==> src/rtl/reduce_gates_accum.sv <==
// AND/OR/XOR reduction of input words, either one result per word (word mode)
// or one result per in_last-terminated frame (frame mode), behind a valid/ready pair.
module reduce_gates_accum #(
  parameter int NBITS = 4,
  parameter int CBITS = 4
) (
  input  logic             clk,
  input  logic             reset,
  input  logic             mode,
  input  logic [NBITS-1:0] in_msg,
  input  logic             in_last,
  input  logic             in_val,
  output logic             in_rdy,
  output logic             out_and,
  output logic             out_nand,
  output logic             out_or,
  output logic             out_nor,
  output logic             out_xor,
  output logic [CBITS-1:0] out_cnt,
  output logic             out_val,
  input  logic             out_rdy
);

  typedef enum logic {IDLE, ACCUM} state_t;

  localparam logic [CBITS-1:0] CNT_MAX = '1;

  state_t           state;
  logic             acc_and;
  logic             acc_or;
  logic             acc_xor;
  logic [CBITS-1:0] acc_cnt;

  logic             in_xfer;
  logic             out_xfer;
  logic             frame_mode;
  logic             produce;
  logic             accumulate;
  logic             nxt_and;
  logic             nxt_or;
  logic             nxt_xor;
  logic [CBITS-1:0] nxt_cnt;

  assign in_rdy   = !out_val || out_rdy;
  assign in_xfer  = in_val && in_rdy;
  assign out_xfer = out_val && out_rdy;
  assign out_nand = ~out_and;
  assign out_nor  = ~out_or;

  // ACCUM is only ever entered in frame mode, so the state itself holds the
  // frame's mode and the live mode input only matters in IDLE.
  assign frame_mode = (state == ACCUM) || mode;
  assign produce    = in_xfer && (!frame_mode || in_last);
  assign accumulate = in_xfer && frame_mode && !in_last;

  // Value of the accumulators once the current word is folded in.
  always_comb begin
    // NOTE: every signal gets a default first so no path leaves it unassigned,
    // which would otherwise infer a latch.
    nxt_and = &in_msg;
    nxt_or  = |in_msg;
    nxt_xor = ^in_msg;
    nxt_cnt = CBITS'(1);
    if (state == ACCUM) begin
      nxt_and = acc_and & (&in_msg);
      nxt_or  = acc_or | (|in_msg);
      nxt_xor = acc_xor ^ (^in_msg);
      nxt_cnt = (acc_cnt == CNT_MAX) ? acc_cnt : acc_cnt + CBITS'(1);
    end
  end

  // NOTE: all state uses non-blocking assignments so every register samples
  // the pre-edge values, independent of statement order.
  always_ff @(posedge clk or negedge reset) begin
    if (!reset) begin
      state   <= IDLE;
      acc_and <= 1'b0;
      acc_or  <= 1'b0;
      acc_xor <= 1'b0;
      acc_cnt <= '0;
      out_and <= 1'b0;
      out_or  <= 1'b0;
      out_xor <= 1'b0;
      out_cnt <= '0;
      out_val <= 1'b0;
    end else begin
      if (produce) begin
        out_and <= nxt_and;
        out_or  <= nxt_or;
        out_xor <= nxt_xor;
        out_cnt <= nxt_cnt;
        out_val <= 1'b1;
        state   <= IDLE;
      end else if (out_xfer) begin
        out_val <= 1'b0;
      end

      if (accumulate) begin
        acc_and <= nxt_and;
        acc_or  <= nxt_or;
        acc_xor <= nxt_xor;
        acc_cnt <= nxt_cnt;
        state   <= ACCUM;
      end
    end
  end

endmodule

==> config.mk <==
export PLATFORM = asap7
export DESIGN_NAME = reduce_gates_accum
export DESIGN_NICKNAME = d
export VERILOG_FILES = /design/src/rtl/reduce_gates_accum.sv
export SDC_FILE = /design/constraint.sdc
export NUM_CORES = 1
export LEC_CHECK = 0
export BUFFER_PORTS_ARGS = -buffer_cell BUFx4_ASAP7_75t_R
export CAP_MARGIN = 20
export CORE_MARGIN = 1.2
export CORE_UTILIZATION = 30
export CORNER = TC
export CTS_CLUSTER_DIAMETER = 25
export DETAILED_ROUTE_END_ITERATION = 6
export PLACE_DENSITY = 0.51
export SETUP_SLACK_MARGIN = 40.0
export SLEW_MARGIN = 20
export SYNTH_ARGS = -nofsm -noshare
export SYNTH_HDL_FRONTEND = slang
export SYNTH_SLANG_ARGS = --single-unit
==> constraint.sdc <==
# times in ps, capacitances in fF
create_clock -name clk -period 290 [get_ports clk]
set_input_delay 58 -clock clk [delete_from_list [all_inputs] [get_ports clk]]
set_output_delay 58 -clock clk [all_outputs]
set_load 1 [all_outputs]
==> flow_summary.toml, run 1 <==
[synth]
ys.flop_type = "DFFASRHQNx1"
synthCells = 90
synth_top_area_share_pct = 46.17
yosysTopAreaCell = "DFFASRHQNx1"
synth_common_cells = "DFFASRHQNx1 (16), INVx1 (14), OA21x2 (9)"
ys_ff_latch = 16
seq_area_frac_synth_pct = 46.17
async_flop_share_pct = 100.0
yosys_warnings = 1
synth.most_common_cell = "DFFASRHQNx1"
synth.distinct_cells = 26
synth_area_leaders = "DFFASRHQNx1 (46%), OA21x2 (7.0%), INVx1 (4.7%)"
avgSynthCellArea_um2 = 0.1460
syn_area_um2 = 13.14

[worst_setup_path]
crit_fanout = 3
crit_type = "reg -> out"
start_kind = "register"
worst-path-buf-inv = 1
cp.required_ps = 232
end_kind = "primary output"
crit_family = "flip-flops"
critPathSlowestCell = "DFFASRHQNx1"
crit_chain = "OR2x2, BUFx4"
rrSetupSlack_ps = 62
arrival_ps = 175
slowest_delay_ps = 71

[clocking]
cts_tree = "done"
clkTransAtPathRegs_ps = 27
postCtsHoldBufs = 0
clock_latency_ps = 42
clock_path_buffers = 2
cts_setup_buffers = 0
cts-root-buf = "BUFx2"
clock_sinks = 16
cts_buffers = 3
cts.htree.levels = 1
ctsResizeCount = 0

[placed_design]
place.gp.congestion = 0.4850
placedCellCount = 167
io_buffers = 20
hpwlAfterDp_um = 191.1

[detailed_routing]
num_vias = 873
dr.pass1.iters = 2
drc_errors = 0
dr.first_iter.drc_count = 12
ant_nets = 0
dr_wl_m3_um = 107
vias_per_cell = 5.135
avgRoutedWirePerCell_um = 1.376
finalWirelength_um = 234
routedLengthm2_um = 95
m4WireLength_um = 16
highest_layer = "M5"

[finish]
finalNonFillerCells = 170
area_delta_synth_final_pct = 28.63
drive_above_1_share_pct = 35.48
nets = 136
antenna_cells = 0

[die]
dieArea_um2 = 81.31
die_w_um = 9.017
row_count = 23
boundaryPins = 21
die_y_um = 9.017
start_util_pct = 32.38
core-area_um2 = 40.58

[timing]
rsz0062_at_grt = "false"
min_period_ps = 233.3
hold_viol_final = 0
skew_ps = 2.182
setup_viol = 0
fin_crit_sh_pct = 80.46
worst-slew-pin-transition_ps = 90.45
fin_tns_setup_ps = 0
max_slew_margin_pct = 71.73
max_freq_mhz = 4286
final_max_slew_viol_count = 0

[run_status]
status = "complete, no violations"

[global_routing]
grt_pass1_wl_um = 392
grt_pass1_vias = 873
gr-total-overflow = 0
grt.total_usage_pct = 3.891
grt_max_degree = 17

[power]
ir_drop_mv = 2.929
power.density_nw_per_um2 = 14070
p_leak_nw = 11.49

[job]
maxCapViolCount = 0

[hold_path]
hold_path.class = "in -> async"
==> power breakdown <==
part	switching, mW	internal, mW	leakage [nW]
Combinational	0.0411	0.0564	8.40
Clock	0.0193	0.0108	0.205
Sequential	0.0226	0.0876	2.89
Total	0.0830	0.155	11.5
==> placed cells by master, fill, tap and decap left out, drive strengths merged <==
cell type and count:
BUF 23, DFFASRHQN 16, TIEHI 16, INV 15, OA21 9, AO21 8
NAND2 7, AND3 4, AOI21 4, OAI21 4, XNOR2 4, NOR2 3
OR2 2, OR3 2, AND5 2, AND2 1, AO211 1, AND4 1
OR5 1, OA211 1
==> path summary, 6_finish.rpt <==
path                            start          to  cells after the start
max                           out_val      in_rdy                      2
min                             reset  out_cnt[0]                      1
max reg2reg                     state  out_cnt[2]                      3
min reg2reg                out_cnt[3]  out_cnt[3]                      1
max in group asynchronous       reset      acc_or                      1
min in group clk              out_rdy     out_val                      3
==> worst register-to-register path, stage delays in order (launching register included) <==
cell         delay [ps]
DFFASRHQNx1          98
AO21x2               54
NAND2x2              31
AO21x2               30
==> routing by layer <==
metal / GRT usage, % / up-vias
M3: 7.362 / 39
M6: 0 / 0
M5: 2.210 / 0
M4: 1.242 / 16
M2: 8.322 / 472
M1: - / 346
M7: 0 / -
==> metrics by stage <==
stage / instance area (um^2) / total power [mW] / setup slack (ps) / utilization, % / hold slack [ps]
after floorplan: 13.79 / 0.1870 / 86.64 / - / 36.84
after global placement: 16.68 / 0.2107 / 66.01 / 41.11 / 58.69
after detailed placement: 16.68 / 0.2110 / 63.21 / 41.11 / 58.49
after CTS: 16.90 / 0.2408 / 53.60 / 41.65 / 13.34
after global routing: 16.90 / 0.2498 / 47.94 / 41.65 / 11.43
final: 16.90 / 0.2377 / 56.67 / 41.65 / 13.56
==> sequential cells by signal, summed over array words and instances, names as in the netlist <==
signal and count:
out_xor 1, out_val 1, acc_cnt 4, acc_and 1, out_or 1, acc_or 1
out_and 1, acc_xor 1, state 1, out_cnt 4
==> area by class of cell <==
cell class	instances	area, um^2
clock buffers	3	0.2187
flip-flops and latches	16	6.065
multi-input cells	54	5.817
fillers	223	23.68
tie cells	16	0.6998
repair buffers	20	2.041
inverters	15	0.7144
well taps	46	1.341
==> cells by family (layout without fill, tap and decap cells) <==
kind of cell | Yosys count | count (layout) | synth area share (%)
AOI/OAI and AO/OA | 27 | 27 | 22.31
and+or+nand+nor | 23 | 23 | 16.98
buffers and inverters | 19 | 38 | 9.212
DFF | 16 | 16 | 46.17
xor gates and xnor gates | 4 | 4 | 4.994
other | 1 | 16 | 0.3330
Note: power is estimated with default switching activity, not from simulation.
==> run 2, diff against run 1 <==
- clock period: 290 -> 225 ps (I/O delays scaled with it)
==> flow_summary.toml, run 2 (synthesis results as in run 1) <==
[timing]
fin_crit_sh_pct = 91.48
hold_ws_ps = 14.34
worst-slew-pin-transition_ps = 49.79
rsz0062_at_grt = "true"
fin_tns_setup_ps = 0
max_slew_margin_pct = 84.44
final_max_slew_viol_count = 0
max_freq_mhz = 4858
setup_viol = 0
skew_ps = 4.231
min_period_ps = 205.8
hold_viol_final = 0

[worst_setup_path]
r2r_start = "out_val"
worstRegToRegCells = 5
rrSetupSlack_ps = 20
arrival_ps = 161
crit_chain = "OR2x2, BUFx6f"
critical_path.startpoint = "out_val"
cp.required_ps = 180
critPathSlowestCell = "DFFASRHQNx1"
slowest_delay_ps = 65
end_kind = "primary output"
crit_end = "in_rdy"
start_kind = "register"
crit_type = "reg -> out"
crit_fanout = 2
reg2reg_to = "out_or"

[die]
dieArea_um2 = 81.31
die_y_um = 9.017
start_util_pct = 32.38
core-area_um2 = 40.58
die_w_um = 9.017
boundaryPins = 21
row_count = 23

[finish]
drive_above_1_share_pct = 50.98
fin_util_pct = 50.31
antenna_cells = 0
layout_commonest_cell = "BUFx3"
mostFrequentLayoutCells = "BUFx3 (20), DFFASRHQNx1 (16), TIEHIx1 (16)"
multiInputGateArea_um2 = 6.255
top_regs = "acc_cnt x4, out_cnt x4"
area_delta_synth_final_pct = 55.38
nets = 164
final_area_um2 = 20.41
seqCellArea_um2 = 6.065
fill_cells = 232

[placed_design]
hpwlAfterDp_um = 190.9
io_buffers = 20
place_area_um2 = 16.91
place.gp.congestion = 0.4825

[power]
p_leak_nw = 16.90
seq_power_share_pct = 34.1
finalPower_mw = 0.3914
p_sw_mw = 0.1290
power_frac_comb_pct = 51.6
clock_power_share_pct = 14.2
switching_share_pct = 32.95
p_int_mw = 0.2624
ir_drop_mv = 5.751
power.density_nw_per_um2 = 19180

[global_routing]
use_m2_pct = 9.416
gr-usage-m3_pct = 8.953
grt-busiest-layer = "M2"
grt_max_degree = 17
grt_pass1_wl_um = 452
use_m4_pct = 1.087
gr-total-overflow = 0
grt.total_usage_pct = 4.482
grt_pass1_vias = 1020

[run_status]
status = "complete, no violations"

[clocking]
cts_buffers = 3
clkTransAtPathRegs_ps = 31
clock_path_buffers = 2
clock_sinks = 16
clock_latency_ps = 44
cts.htree.levels = 1
cts-root-buf = "BUFx2"
cts_tree = "done"

[hold_path]
hold_path.class = "in -> async"

[detailed_routing]
dr.pass1.iters = 2
m4WireLength_um = 14
routedLengthm2_um = 107
ant_nets = 0
dr.first_iter.drc_count = 26
vias_per_cell = 5.191
avgRoutedWirePerCell_um = 1.392
num_vias = 1033
finalWirelength_um = 277
dr_wl_m3_um = 140
drc_errors = 0

[job]
maxCapViolCount = 0
-- run 2: power by group through the flow --
stage	registers (mW)	logic [mW]	clock network, mW
4_1_cts	0.133	0.196	0.0559
3_3_place_gp	0.141	0.137	0
2_1_floorplan	0.137	0.107	0
6_report	0.134	0.202	0.0558
3_5_place_dp	0.141	0.138	0
5_1_grt	0.135	0.212	0.0589
-- run 2: critical path, delay by kind of cell (launching register included) --
kind | cells | cell delay, ps
buffers and inverters | 1 | 19
flip-flops | 1 | 65
AND/OR/NAND/NOR | 1 | 32
-- run 2: per-stage QoR --
step           instances  setup WS (ps)
6_report             199          19.16
5_1_grt              199          12.95
4_1_cts              195          21.77
3_5_place_dp         169          13.20
3_3_place_gp         169          12.55
2_1_floorplan        105          21.73
-- run 2: worst min-delay path by stage --
| stage | start | endpoint | slack [ps] | cells past startpoint |
|---|---|---|---|---|
| after floorplan | reset | acc_and | 24 | 0 |
| after global placement | reset | out_cnt[2] | 53 | 1 |
| after detailed placement | reset | out_cnt[1] | 53 | 1 |
| after CTS | reset | out_cnt[2] | 15 | 2 |
| after global routing | reset | out_cnt[2] | 14 | 2 |
| final | reset | out_cnt[2] | 14 | 2 |
-- run 2: layer usage --
layer / up-vias / part of all wire (%)
M7: - / 0
M3: 39 / 51
M4: 14 / 5.1
M6: 0 / 0
M1: 407 / -
M5: 0 / 5.4
M2: 573 / 39
-- run 2: area by class of cell --
| class | instances | share of cell area, % |
|---|---|---|
| Tie cell | 16 | 3.429 |
| Clock buffer | 4 | 1.929 |
| Sequential cell | 16 | 29.71 |
| Tap cell | 46 | 6.571 |
| Timing Repair Buffer | 46 | 24.00 |
| Inverter | 15 | 3.714 |
| Multi-Input combinational cell | 56 | 30.64 |
-- run 2: repair_timing --
| action | 4_1_cts | 5_1_grt |
|---|---|---|
| cloned | 2 | 0 |
| endpoints found under the hold margin | 5 | 0 |
| pin swaps | 13 | 10 |
| endpoints found under the setup margin | 26 | 27 |
| hold buffers | 1 | 0 |
| gates resized for setup | 18 | 6 |
| setup buffers | 19 | 4 |
==> run 3, diff against run 2 <==
- CORE_UTILIZATION: 30 -> 54
- PLACE_DENSITY: 0.51 -> 0.81
==> flow_summary.toml, run 3 (synthesis results as in run 1) <==
[power]
p_sw_mw = 0.1297
power_frac_comb_pct = 51.0
power.density_nw_per_um2 = 19370
switching_share_pct = 33.94
ir_drop_mv = 9.635
seq_power_share_pct = 34.3
finalPower_mw = 0.3823
p_int_mw = 0.2526
p_leak_nw = 15.86
clock_power_share_pct = 14.7

[die]
die_y_um = 7.332
core-area_um2 = 22.31
row_count = 17
start_util_pct = 58.89
die_w_um = 7.332
boundaryPins = 21
dieArea_um2 = 53.76

[worst_setup_path]
crit_fanout = 2
worstRegToRegCells = 5
r2r_start = "out_val"
crit_family = "flip-flops"
end_kind = "primary output"
cp.required_ps = 180
reg2reg_to = "state"
crit_chain = "BUFx3, INVx2, BUFx6f"
arrival_ps = 163
slowest_delay_ps = 68
start_kind = "register"
crit_type = "reg -> out"
cp.depth = 3
rrSetupSlack_ps = 21
crit_end = "out_val"
critPathSlowestCell = "DFFASRHQNx1"
worst-path-buf-inv = 3
critical_path.startpoint = "out_val"

[timing]
rsz0062_at_grt = "true"
fin_tns_setup_ps = 0
worst-slew-pin-transition_ps = 50.12
max_freq_mhz = 4816
worst_slack_ps = 17.34
final_max_slew_viol_count = 0
max_slew_margin_pct = 84.34
skew_ps = 3.057
setup_viol = 0
hold_viol_final = 0
fin_crit_sh_pct = 92.29
min_period_ps = 207.7

[clocking]
cts_buffers = 3
cts_tree = "done"
clock_sinks = 16
cts.htree.levels = 1
clock_path_buffers = 2
clkTransAtPathRegs_ps = 29
cts-root-buf = "BUFx2"
clock_latency_ps = 45

[detailed_routing]
dr.first_iter.drc_count = 9
finalWirelength_um = 311
avgRoutedWirePerCell_um = 1.690
num_vias = 1059
vias_per_cell = 5.755
dr.pass1.iters = 3
ant_nets = 0
drc_errors = 0

[placed_design]
place.gp.congestion = 0.4659
io_buffers = 20
hpwlAfterDp_um = 185.1
post-place-ws_ps = 15.03
place_area_um2 = 16.56
placedCellCount = 157

[finish]
final_area_um2 = 19.74
drive_above_1_share_pct = 49.33
layout_commonest_cell = "BUFx3"
antenna_cells = 0
nets = 161
fill_cells = 69
multiInputGateArea_um2 = 6.430
seqCellArea_um2 = 6.065
finalNonFillerCells = 184
mostFrequentLayoutCells = "BUFx3 (19), DFFASRHQNx1 (16), TIEHIx1 (16)"
top_regs = "acc_cnt x4, out_cnt x4"
area_delta_synth_final_pct = 50.27

[job]
maxCapViolCount = 0

[global_routing]
grt_pass1_vias = 1050
grt_pass1_wl_um = 496
gr-total-overflow = 0
grt_max_degree = 17
grt.total_usage_pct = 7.623

[run_status]
status = "complete, no violations"

[hold_path]
hold_path.class = "in -> async"
==> run 3: power groups by stage <==
stage / registers (mW) / clock network, mW / logic [mW]
floorplan: 0.137 / 0 / 0.107
global placement: 0.141 / 0 / 0.133
detailed placement: 0.142 / 0 / 0.136
CTS: 0.130 / 0.0557 / 0.185
global route: 0.133 / 0.0589 / 0.204
finish: 0.131 / 0.0560 / 0.195
==> run 3: timing repair <==
action | 4_1_cts | 5_1_grt
setup buffers | 16 | 4
pin swaps | 10 | 8
endpoints found under the setup margin | 26 | 26
gates resized for setup | 18 | 1
cloned | 2 | 0
hold buffers | 1 | 0
endpoints found under the hold margin | 10 | 0
==> run 3: metal layers <==
metal  track usage (%)  wire length, um  vias up
M3               17.25              176       68
M6                   0                0        0
M5               3.468               14        0
M2               13.99               90      571
M1                   -                -      401
M7                   0                0        -
M4               2.253               29       19
==> run 3: worst min path at each step <==
stage / slack, ps / to
detailed placement: 53 / acc_xor
global route: 12 / out_cnt[2]
CTS: 15 / acc_xor
floorplan: 24 / acc_and
global placement: 53 / out_and
finish: 14 / acc_xor
==> run 3: final cells by class <==
type,count,area share [%]
inverters,15,3.693
tie cells,16,3.545
well taps,34,5.022
repair buffers,43,22.45
multi-input cells,56,32.57
clock buffers,4,1.994
flip-flops and latches,16,30.72
==> run 3: stage by stage <==
stage / hold WS, ps / utilization, %
3_3_place_gp: 52.53 / 74.25
5_1_grt: 12.43 / 88.50
6_report: 14.13 / 88.50
2_1_floorplan: 23.84 / -
3_5_place_dp: 52.71 / 74.25
4_1_cts: 15.17 / 86.67
==> run 3: worst reg2reg max path: cells and delay by family, from the launching register on <==
family | cells | stage delay [ps]
compound gates | 1 | 27
buf+inv | 1 | 19
simple gates | 3 | 74
flops | 1 | 68
